**src/rtl/fetch_mem_pkg.sv**
```systemverilog
// Shared definitions for the fetch/memory unit: FSM and access-kind encodings,
// reset PC and the word-alignment helper used when latching addresses.
package fetch_mem_pkg;

   typedef enum logic [1:0] {
      IDLE = 2'b00,
      BUSY = 2'b01,
      DONE = 2'b10
   } state_e;

   typedef enum logic [1:0] {
      KIND_FETCH = 2'b00,
      KIND_LOAD  = 2'b01,
      KIND_STORE = 2'b10
   } kind_e;

   localparam logic [31:0] RESET_PC = 32'h0000_0000;

   function automatic logic [31:0] word_align(input logic [31:0] addr);
      return {addr[31:2], 2'b00};
   endfunction

endpackage

```
**src/rtl/fetch_mem_unit_flopenr.sv**
```systemverilog
// Enabled register with asynchronous active-low reset; used for PC, Instr and Data.
module flopenr #(
   parameter int unsigned            WIDTH     = 32,
   parameter logic [WIDTH-1:0]       RESET_VAL = '0
) (
   input  logic             clk_i,
   input  logic             rst_ni,
   input  logic             en_i,
   input  logic [WIDTH-1:0] d_i,
   output logic [WIDTH-1:0] q_o
);

   always_ff @(posedge clk_i or negedge rst_ni) begin
      if (!rst_ni) begin
         q_o <= RESET_VAL;
      end else if (en_i) begin
         q_o <= d_i;
      end
   end

endmodule

```
**src/rtl/fetch_mem_unit.sv**
```systemverilog
// Multicycle fetch/load/store sequencer: latches one memory request per access,
// holds it until mem_ready, and stalls the controller FSM meanwhile.
module fetch_mem_unit
   import fetch_mem_pkg::*;
(
   input  logic        clk,
   input  logic        reset,
   input  logic        PCWrite,
   input  logic        IRWrite,
   input  logic        AdrSrc,
   input  logic        MemWrite,
   input  logic [31:0] Result,
   input  logic [31:0] ALUOut,
   input  logic [31:0] WriteData,
   input  logic [31:0] mem_rdata,
   input  logic        mem_ready,
   output logic        mem_req,
   output logic        mem_we,
   output logic [31:0] mem_addr,
   output logic [31:0] mem_wdata,
   output logic [31:0] PC,
   output logic [31:0] Instr,
   output logic [31:0] Data,
   output logic        stall
);

   state_e      state_q;
   kind_e       kind_q;
   logic        mem_req_q;
   logic        mem_we_q;
   logic [31:0] mem_addr_q;
   logic [31:0] mem_wdata_q;

   logic access_req;
   logic complete;

   assign access_req = IRWrite | AdrSrc;
   assign complete   = (state_q == BUSY) && mem_ready;
   assign stall      = ((state_q == IDLE) && access_req) || (state_q == BUSY);

   always_ff @(posedge clk or negedge reset) begin
      if (!reset) begin
         state_q     <= IDLE;
         kind_q      <= KIND_FETCH;
         mem_req_q   <= 1'b0;
         mem_we_q    <= 1'b0;
         mem_addr_q  <= '0;
         mem_wdata_q <= '0;
      end else begin
         case (state_q)
            IDLE: begin
               if (access_req) begin
                  state_q     <= BUSY;
                  mem_req_q   <= 1'b1;
                  mem_we_q    <= AdrSrc & MemWrite;
                  mem_addr_q  <= word_align(AdrSrc ? ALUOut : PC);
                  mem_wdata_q <= WriteData;
                  kind_q      <= !AdrSrc ? KIND_FETCH : (MemWrite ? KIND_STORE : KIND_LOAD);
               end
            end
            BUSY: begin
               if (mem_ready) begin
                  state_q   <= DONE;
                  mem_req_q <= 1'b0;
               end
            end
            DONE:    state_q <= IDLE;
            default: state_q <= IDLE;
         endcase
      end
   end

   assign mem_req   = mem_req_q;
   assign mem_we    = mem_we_q;
   assign mem_addr  = mem_addr_q;
   assign mem_wdata = mem_wdata_q;

   // PC only advances while the controller is not frozen.
   flopenr #(.WIDTH(32), .RESET_VAL(RESET_PC)) u_pc (
      .clk_i  (clk),
      .rst_ni (reset),
      .en_i   (PCWrite & ~stall),
      .d_i    (Result),
      .q_o    (PC)
   );

   flopenr #(.WIDTH(32), .RESET_VAL(32'h0)) u_instr (
      .clk_i  (clk),
      .rst_ni (reset),
      .en_i   (complete && (kind_q == KIND_FETCH)),
      .d_i    (mem_rdata),
      .q_o    (Instr)
   );

   flopenr #(.WIDTH(32), .RESET_VAL(32'h0)) u_data (
      .clk_i  (clk),
      .rst_ni (reset),
      .en_i   (complete && (kind_q == KIND_LOAD)),
      .d_i    (mem_rdata),
      .q_o    (Data)
   );

endmodule

```
**config.mk**
```make
export PLATFORM = asap7
export DESIGN_NAME = fetch_mem_unit
export DESIGN_NICKNAME = d
export VERILOG_FILES = /design/src/rtl/fetch_mem_pkg.sv /design/src/rtl/fetch_mem_unit_flopenr.sv /design/src/rtl/fetch_mem_unit.sv
export SDC_FILE = /design/constraint.sdc
export NUM_CORES = 1
export LEC_CHECK = 0
export ABC_AREA = 1
export BUFFER_PORTS_ARGS = -buffer_cell BUFx2_ASAP7_75t_R
export CAP_MARGIN = 0
export CORE_MARGIN = 1
export CORE_UTILIZATION = 40
export CORNER = BC
export CTS_BUF_LIST = BUFx8_ASAP7_75t_R
export CTS_CLUSTER_DIAMETER = 10
export DETAILED_ROUTE_END_ITERATION = 8
export GPL_TIMING_DRIVEN = 0
export PLACE_DENSITY = 0.68
export SLEW_MARGIN = 20
export SYNTH_ARGS = -nofsm -noshare
export SYNTH_HDL_FRONTEND = slang
export SYNTH_SLANG_ARGS = --single-unit
```
**constraint.sdc**
```tcl
# times in ps, capacitances in fF
create_clock -name clk -period 158 [get_ports clk]
set_input_delay 23.7 -clock clk [delete_from_list [all_inputs] [get_ports clk]]
set_output_delay 23.7 -clock clk [all_outputs]
set_load 10 [all_outputs]
```
==> results of run 1 <==
==> power groups by stage <==
stage	Sequential, mW	Combinational, mW	Clock [mW]
after CTS	2.98	7.76	1.19
after global placement	3.02	6.74	0
after floorplan	2.97	5.50	0
after global routing	3.01	9.01	1.23
after detailed placement	3.01	6.77	0
final	2.98	8.76	1.18
==> cell usage in the layout, fill, tap and decap left out, types with 2 or more instances in the layout <==
cell / netlist / routed
INVx1: 197 / 166
BUFx3: 8 / 186
NAND2x1: 65 / 64
DFFASRHQNx1: 163 / 163
NAND3x1: 65 / 61
TIELOx1: 1 / 2
INVx4: 0 / 3
BUFx8: 0 / 18
BUFx12f: 0 / 28
BUFx6f: 9 / 50
INVx5: 0 / 4
AO21x1: 95 / 95
BUFx4f: 8 / 12
BUFx2: 35 / 366
NOR2x2: 1 / 47
NAND3x2: 1 / 6
BUFx16f: 0 / 2
INVx3: 0 / 5
TIEHIx1: 1 / 163
OAI21x1: 129 / 129
NOR2x1: 96 / 50
INVx2: 2 / 35
==> critical path, cell delays in order (launching register included) <==
cell	delay [ps]
DFFASRHQNx1	47
BUFx3	23
INVx3	9
NAND3x2	9
NOR2x2	10
BUFx6f	20
BUFx12f	18
NAND3x1	10
NAND2x1	11
==> per-layer routing <==
metal | vias up | global-route usage | part of all wire
M1 | 4050 | - | -
M2 | 5669 | 0.2142 | 0.32
M3 | 742 | 0.2259 | 0.52
M4 | 206 | 0.04479 | 0.12
M5 | 0 | 0.03422 | 0.050
M6 | 0 | 0 | 0
M7 | - | 0 | 0
==> cell families after synthesis <==
group | share of synthesized area
other | 0.0007009
AO/OA/AOI/OAI | 0.1881
AND/OR/NAND/NOR | 0.2021
flip-flops | 0.4951
buffers and inverters | 0.1140
==> cell type report <==
type,count,area share
Buffer,59,0.04263
Clock buffer,18,0.01588
Clock inverter,14,0.005513
Inverter,199,0.04660
Multi-Input combinational cell,457,0.2639
Sequential cell,163,0.3115
Tap cell,130,0.01911
Tie cell,165,0.03638
Timing Repair Buffer,586,0.2585
==> what timing repair did <==
item                                   in CTS  in global routing
cloned                                     12                  7
endpoints found under the hold margin     203                  2
gates resized for setup                   187                209
pin swaps                                   5                 25
setup buffers                              37                 46
hold buffers                              191                  1
setup endpoints to repair                 216                302
==> Yosys cell counts <==
library cell and instances:
BUFx2 35, NAND2x1 65, NAND3x2 1, NOR2x2 1, TIELOx1 1, DFFASRHQNx1 163
OAI21x1 129, OR4x1 1, NOR2x1 96, OR2x2 1, NAND3x1 65, BUFx6f 9
TIEHIx1 1, INVx2 2, BUFx3 8, AND2x2 1, AO21x1 95, AOI21x1 1
BUFx4f 8, INVx1 197
==> state kept, by name, summed over array words and instances (netlist names) <==
name and count:
mem_wdata 32, u_data.q_o 32, u_instr.q_o 32, u_pc.q_o 32, mem_addr 30, kind_q 2, state_q 2, mem_req 1
==> worst paths after layout <==
check                                start              end  slack (ps)  cells after the start
setup / recovery                state_q[0]  u_instr.q_o[28]         -22                      8
max in group asynchronous            reset     mem_addr[13]          62                      4
hold reg to reg            u_instr.q_o[15]  u_instr.q_o[15]          45                      3
setup reg to reg                state_q[0]  u_instr.q_o[28]         -22                      8
hold / removal               mem_rdata[15]  u_instr.q_o[15]           2                      4
min in group asynchronous            reset    mem_wdata[16]          10                      3
==> per-stage QoR <==
| stage | area, sq um | worst slack (ps) |
|---|---|---|
| detailed placement | 158.6 | -26.35 |
| global placement | 157.9 | -79.23 |
| CTS | 186.9 | -20.19 |
| floorplan | 132.8 | -8.127 |
| finish | 198.4 | -22.24 |
| global route | 198.4 | -27.02 |
==> impl_metrics.py, run 1 <==
metrics = {
    "run_status": {
        "status": "finished with violations",
        "violations": "negative setup slack",
    },
    "drt": {
        "initialDrtViolationCount": 197,
        "wl_m3_um": 1798,
        "wl_m4_um": 411,
        "dr.pass1.iters": 4,
        "vias": 10667,
        "final_antenna_net_count": 0,
        "m2Wirelength_um": 1098,
        "viasPerCell": 5.956,
        "remaining_drc_errors": 0,
        "wl_um": 3483,
        "wl_per_cell_um": 1.945,
    },
    "placement": {
        "placed_cells": 1467,
        "io_buffers": 292,
        "gp_congestion": 0.5619,
        "dpl.hpwl_um": 2377,
    },
    "floorplanning": {
        "core.rowCount": 65,
        "dieArea_sq_um": 386.6,
        "initial_core_util": 0.4040,
        "core-area_sq_um": 309.0,
        "die_w_um": 19.66,
        "fp.dieH_um": 19.66,
        "ios": 298,
    },
    "synthesis": {
        "ys_types": 20,
        "synth.cell_area_sq_um": 124.8,
        "yosysTopAreaCellShare": 0.4951,
        "synth_top_cells_by_area": "DFFASRHQNx1 50%, OAI21x1 12%, NAND3x1 8.4%",
        "synth_seq_cells": 163,
        "synthCells": 880,
        "ys_seq_area_frac": 0.4951,
        "yosysTopAreaCell": "DFFASRHQNx1",
        "ys_warn_count": 1,
        "syn-mean-instance-area_sq_um": 0.1418,
    },
    "grt": {
        "gr-total-overflow": 0,
        "grt_pass1_vias": 10227,
        "grt_usage": 0.1064,
        "grt_pass1_wl_um": 5196,
        "grt_max_degree": 63,
    },
    "job": {
        "max-cap-violations": 0,
    },
    "pwr": {
        "switching_share": 0.5033,
        "leakagePower_nw": 103.5,
        "vdd_drop_max_uv": 14790,
        "power_frac_seq": 0.231,
        "switching_power_mw": 6.499,
        "clkPwrFrac": 0.091,
        "p_int_mw": 6.413,
        "powerDensity_nw_per_um2": 65090,
        "power_mw": 12.91,
        "pwr-share-comb": 0.678,
    },
    "timing": {
        "drv_slew": 0,
        "period_share": 1.141,
        "setup_violations": 145,
        "finalSetupTns_ps": -1901,
        "rsz0062_at_grt": "true",
        "worst_pin_slew_ps": 113.8,
        "min_period_ps": 180.2,
        "fin_hold_ws_ps": 1.569,
        "max_freq_mhz": 5548,
        "setup_slack_ps": -22.24,
        "relSlewSlack": 0.6445,
        "hold_violations": 0,
        "clock_skew_ps": 3.780,
    },
    "finish": {
        "layout.cells.non_filler": 1791,
        "area_growth_pct": 58.94,
        "finalNetCount": 1783,
        "final_core_util": 0.6420,
        "diodes": 0,
        "drive_above_1_share": 0.4612,
        "regArea_sq_um": 61.79,
        "fill_cells": 1461,
        "multi_input_area_sq_um": 52.34,
    },
    "critical_path": {
        "start_kind": "flip-flop",
        "worstPathRequired_ps": 193,
        "arrival_ps": 215,
        "cp_max_fo": 10,
        "worstSetupEndpointType": "flip-flop",
        "critPathKind": "flip-flop to flip-flop",
    },
    "clock_network": {
        "clkTransAtPathRegs_ps": 18,
        "clock_latency_ps": 51,
        "cts_buffers": 17,
        "htree_num_levels": 4,
        "clk_path_buf_depth": 2,
        "cts_tree": "done",
        "root_buffer": "BUFx8",
        "cts_sinks": 163,
    },
    "hold_path": {
        "min_path_type": "input port to flip-flop",
    },
}
(Power assumes the default switching activity.)
==> run 2, diff against run 1 <==
- clock period: 158 -> 150 ps (I/O delays scaled with it)
==> run 2 against run 1 <==
Via count rose by 7.8%. Wire length rose by 12%. Setup slack got worse by 12 ps. The flow finishes with violations (negative hold slack, negative setup slack). Global-route usage rose by 0.74 points. Critical path depth fell by 4. Cell count rose by 5.0%. Hold slack got worse by 2.8 ps.
==> impl_metrics.py, run 2 (synthesis results as in run 1) <==
metrics = {
    "timing": {
        "setup_violations": 193,
        "hold_violations": 3,
        "fin_hold_ws_ps": -1.270,
        "setup_slack_ps": -33.86,
        "max_freq_mhz": 5439,
        "min_period_ps": 183.9,
        "rsz0062_at_grt": "true",
        "period_share": 1.226,
        "drv_slew": 0,
        "finalSetupTns_ps": -3578,
        "worst_pin_slew_ps": 129.8,
        "clock_skew_ps": 4.899,
        "relSlewSlack": 0.5942,
    },
    "clock_network": {
        "clkTransAtPathRegs_ps": 14,
        "cts_sinks": 163,
        "root_buffer": "BUFx8",
        "htree_num_levels": 4,
        "clk_path_buf_depth": 2,
        "clock_latency_ps": 52,
        "cts_tree": "done",
        "cts_buffers": 17,
    },
    "pwr": {
        "clkPwrFrac": 0.084,
        "pwr-share-comb": 0.708,
        "power_mw": 15.24,
        "p_int_mw": 7.945,
        "powerDensity_nw_per_um2": 70870,
        "power_frac_seq": 0.207,
        "switching_power_mw": 7.299,
        "leakagePower_nw": 120.5,
        "switching_share": 0.4788,
        "vdd_drop_max_uv": 15100,
    },
    "grt": {
        "grt_pass1_wl_um": 5548,
        "grt_usage": 0.1137,
        "grt_max_degree": 59,
        "grt_pass1_vias": 10873,
        "gr-total-overflow": 0,
    },
    "critical_path": {
        "cp_slowest_cell": "DFFASRHQNx1",
        "worstPathRequired_ps": 128,
        "worstSetupEndpointType": "primary output",
        "start_kind": "flip-flop",
        "critPathKind": "flip-flop to primary output",
        "crit_chain": "BUFx3, AOI21x1, BUFx6f, BUFx12f",
        "path_buf_inv": 3,
        "cpPeakStageDelay_ps": 47,
        "path_delay_family": "buffers and inverters",
        "arrival_ps": 161,
        "cp_max_fo": 3,
    },
    "finish": {
        "finalNetCount": 1872,
        "final_cell_mix": "346 x BUFx2, 196 x BUFx6f, 163 x DFFASRHQNx1, 163 x TIEHIx1, 162 x BUFx3",
        "layout_commonest_cell": "BUFx2",
        "area_growth_pct": 72.35,
        "drive_above_1_share": 0.5229,
        "diodes": 0,
        "final_core_util": 0.6962,
    },
    "floorplanning": {
        "core.rowCount": 65,
        "initial_core_util": 0.4040,
        "die_w_um": 19.66,
        "dieArea_sq_um": 386.6,
        "ios": 298,
        "core-area_sq_um": 309.0,
        "fp.dieH_um": 19.66,
    },
    "drt": {
        "final_antenna_net_count": 0,
        "initialDrtViolationCount": 151,
        "vias": 11500,
        "remaining_drc_errors": 0,
        "wl_m3_um": 2025,
        "wl_um": 3884,
        "wl_per_cell_um": 2.066,
        "dr.pass1.iters": 4,
        "wl_m4_um": 431,
        "m2Wirelength_um": 1195,
        "viasPerCell": 6.117,
    },
    "run_status": {
        "violations": "negative hold slack, negative setup slack",
        "status": "finished with violations",
    },
    "placement": {
        "dpl.hpwl_um": 2370,
        "gp_congestion": 0.5631,
        "place_ws_ps": -31.62,
        "io_buffers": 292,
    },
    "hold_path": {
        "min_path_type": "input port to asynchronous set/reset pin",
    },
    "job": {
        "max-cap-violations": 0,
    },
}
==> run 2: changes by cell type in the layout (fill, tap and decap cells not counted), moves of 20 or more <==
cell and change:
BUFx6f +146, INVx1 -49, INVx2 +49, BUFx3 -24, BUFx2 -20
==> run 2: final cells by class <==
cell class / count / area, sq um
clock inverters: 13 / 1.050
well taps: 130 / 3.791
inverters: 199 / 9.944
flip-flops and latches: 163 / 61.79
multi-input cells: 457 / 52.77
plain buffers: 56 / 7.932
fillers: 1308 / 93.85
clock buffers: 19 / 3.324
tie cells: 165 / 7.217
repair buffers: 678 / 67.29
==> run 2: what timing repair did <==
action	CTS	global route
pin swaps	34	57
gates resized for setup	475	197
gates cloned	10	9
hold buffers	192	0
endpoints found under the hold margin	210	0
setup buffers	117	58
setup endpoints to repair	323	317
==> run 2: path summary, 6_finish.rpt <==
kind / from / to / slack (ps) / depth (start not counted)
setup / recovery: state_q[0] / stall / -34 / 4
hold / removal: reset / mem_wdata[10] / -1 / 2
setup reg to reg: state_q[1] / u_data.q_o[16] / -33 / 8
hold reg to reg: u_instr.q_o[17] / u_instr.q_o[17] / 46 / 3
max in group asynchronous: reset / mem_addr[8] / 52 / 3
min in group clk: mem_rdata[19] / u_instr.q_o[19] / 3 / 4
==> run 2: stage by stage <==
stage               area [sq um]  instances
finish                     215.1       1880
global route               215.1       1880
CTS                        203.6       1817
detailed placement         162.3       1467
global placement           161.6       1465
floorplan                  136.5       1043
==> run 2: power groups by stage <==
| stage | clock network (mW) | logic [mW] | registers (mW) |
|---|---|---|---|
| 6_report | 1.29 | 10.8 | 3.16 |
| 5_1_grt | 1.34 | 11.1 | 3.19 |
| 4_1_cts | 1.29 | 9.75 | 3.12 |
| 3_5_place_dp | 0 | 7.41 | 3.26 |
| 3_3_place_gp | 0 | 7.37 | 3.26 |
| 2_1_floorplan | 0 | 6.06 | 3.21 |
==> run 2: layer usage <==
metal / vias up / part of all wire / global-route usage
M1: 4231 / - / -
M2: 6200 / 0.31 / 0.2289
M3: 828 / 0.52 / 0.2389
M4: 239 / 0.11 / 0.04429
M5: 2 / 0.059 / 0.04405
M6: 0 / 0 / 0
M7: - / 0 / 0
==> run 3, diff against run 2 <==
- CORE_ASPECT_RATIO: not set -> 0.7
- GPL_TIMING_DRIVEN: 0 -> not set
==> run 3 against run 2 <==
The run ends with negative setup slack unresolved. Fmax fell by 0.16%. Total power rose by 4.7%. Via count rose by 4.4%. Critical path depth did not move. Setup slack got worse by 0.29 ps. Die area rose by 0.29%. Largest power group unchanged. Clock power barely moved. Wire length rose by 8.1%.
==> impl_metrics.py, run 3 (synthesis results as in run 1) <==
metrics = {
    "clock_network": {
        "clk_path_buf_depth": 2,
        "clock_latency_ps": 50,
        "cts_buffers": 17,
        "cts_sinks": 163,
        "root_buffer": "BUFx8",
        "htree_num_levels": 4,
        "clkTransAtPathRegs_ps": 13,
        "cts_tree": "done",
    },
    "timing": {
        "relSlewSlack": 0.7507,
        "setup_violations": 169,
        "clock_skew_ps": 3.363,
        "min_period_ps": 184.2,
        "rsz0062_at_grt": "true",
        "drv_slew": 0,
        "hold_violations": 0,
        "period_share": 1.228,
        "max_freq_mhz": 5430,
        "setup_slack_ps": -34.16,
        "worst_pin_slew_ps": 79.76,
    },
    "placement": {
        "gp_congestion": 0.5493,
        "dpl.hpwl_um": 2375,
        "placed_cells": 1451,
        "place_ws_ps": -16.71,
        "io_buffers": 293,
    },
    "drt": {
        "dr.pass1.iters": 4,
        "vias": 12001,
        "wl_um": 4200,
        "initialDrtViolationCount": 245,
        "remaining_drc_errors": 0,
        "final_antenna_net_count": 0,
        "viasPerCell": 6.303,
        "wl_per_cell_um": 2.206,
    },
    "floorplanning": {
        "fp.dieH_um": 16.78,
        "initial_core_util": 0.4065,
        "dieArea_sq_um": 387.8,
        "ios": 298,
        "core.rowCount": 54,
        "die_w_um": 23.11,
        "core-area_sq_um": 307.1,
    },
    "finish": {
        "diodes": 0,
        "multi_input_area_sq_um": 57.08,
        "fill_cells": 1088,
        "regArea_sq_um": 61.79,
        "drive_above_1_share": 0.5657,
        "layout_commonest_cell": "BUFx2",
        "area_growth_pct": 79.95,
        "finalNetCount": 1919,
        "final_cell_mix": "324 x BUFx2, 228 x BUFx3, 186 x BUFx6f, 163 x DFFASRHQNx1, 163 x TIEHIx1",
        "layout.cells.non_filler": 1904,
    },
    "critical_path": {
        "cp_max_fo": 3,
        "worstSetupEndpointType": "primary output",
        "cpPeakStageDelay_ps": 43,
        "critPathKind": "flip-flop to primary output",
        "start_kind": "flip-flop",
        "crit_chain": "BUFx3, AOI21x1, BUFx3, BUFx6f",
        "arrival_ps": 162,
        "worstPathRequired_ps": 128,
        "crit_start": "state_q[0]",
        "path_common_cell": "BUFx3",
        "cp_slowest_cell": "DFFASRHQNx1",
        "worstReg2RegStart": "state_q[0]",
    },
    "pwr": {
        "leakagePower_nw": 128.8,
        "powerDensity_nw_per_um2": 71070,
        "power_mw": 15.96,
        "vdd_drop_max_uv": 29740,
    },
    "run_status": {
        "status": "finished with violations",
        "violations": "negative setup slack",
    },
    "grt": {
        "gr-total-overflow": 0,
        "grt_usage": 0.1227,
        "grt_pass1_wl_um": 5991,
        "grt_max_degree": 63,
        "grt_pass1_vias": 11279,
    },
    "hold_path": {
        "min_path_type": "input port to flip-flop",
        "min-delay-start": "MemWrite",
    },
    "job": {
        "max-cap-violations": 0,
    },
}
run 3: what timing repair did:
item                                   in CTS  in global routing
endpoints found under the hold margin     179                  0
hold buffers                              193                  0
resized for setup                         572                156
cloned                                     16                  3
setup buffers                             113                101
setup endpoints to repair                 320                320
pin swaps                                  29                 69
run 3: worst paths after layout:
kind	depth (start not counted)	to	slack (ps)
max	4	stall	-34
min	4	kind_q[0]	3
max reg2reg	8	u_instr.q_o[8]	-32
min reg2reg	3	u_data.q_o[11]	46
max in group asynchronous	3	mem_addr[21]	111
min in group asynchronous	3	u_data.q_o[14]	8
run 3: per-stage QoR:
stage | cell area [sq um] | utilization | TNS, ps | hold WS (ps)
finish | 224.6 | 0.7314 | -2941 | 3.434
global route | 224.6 | 0.7314 | -4211 | 0.3134
CTS | 209.2 | 0.6814 | -2772 | 0.5561
detailed placement | 161.8 | 0.5268 | -1780 | 30.40
global placement | 161.8 | 0.5268 | -1412 | 30.66
floorplan | 136.5 | - | -1811 | 5.597
run 3: final cells by class:
class | count | share of cell area
clock buffer | 21 | 0.01636
tie | 165 | 0.03213
multi-input combinational | 457 | 0.2542
sequential | 163 | 0.2751
clock inverter | 10 | 0.004025
inverter | 199 | 0.04538
tap | 108 | 0.01402
timing repair buffer | 781 | 0.3588
run 3: layer usage:
metal	global-route usage	vias up	wire length [um]
M1	-	4297	-
M2	0.2658	6439	1298
M3	0.2552	1045	2188
M4	0.04148	220	535
M5	0.03735	0	177
M6	0	0	0
M7	0	-	0
run 3: report_power, final:
group          leakage (nW)  total [mW]  internal [mW]  switching (mW)
sequential             18.5        3.20           2.69           0.519
combinational           107        11.5           5.04            6.43
clock                  3.65        1.28          0.658           0.626
total                   129        16.0           8.39            7.57
run 3: critical path: cells and delay by family (launching register included):
family,cells,cell delay (ps)
buffers and inverters,3,52
AOI/OAI and AO/OA,1,15
DFF,1,43
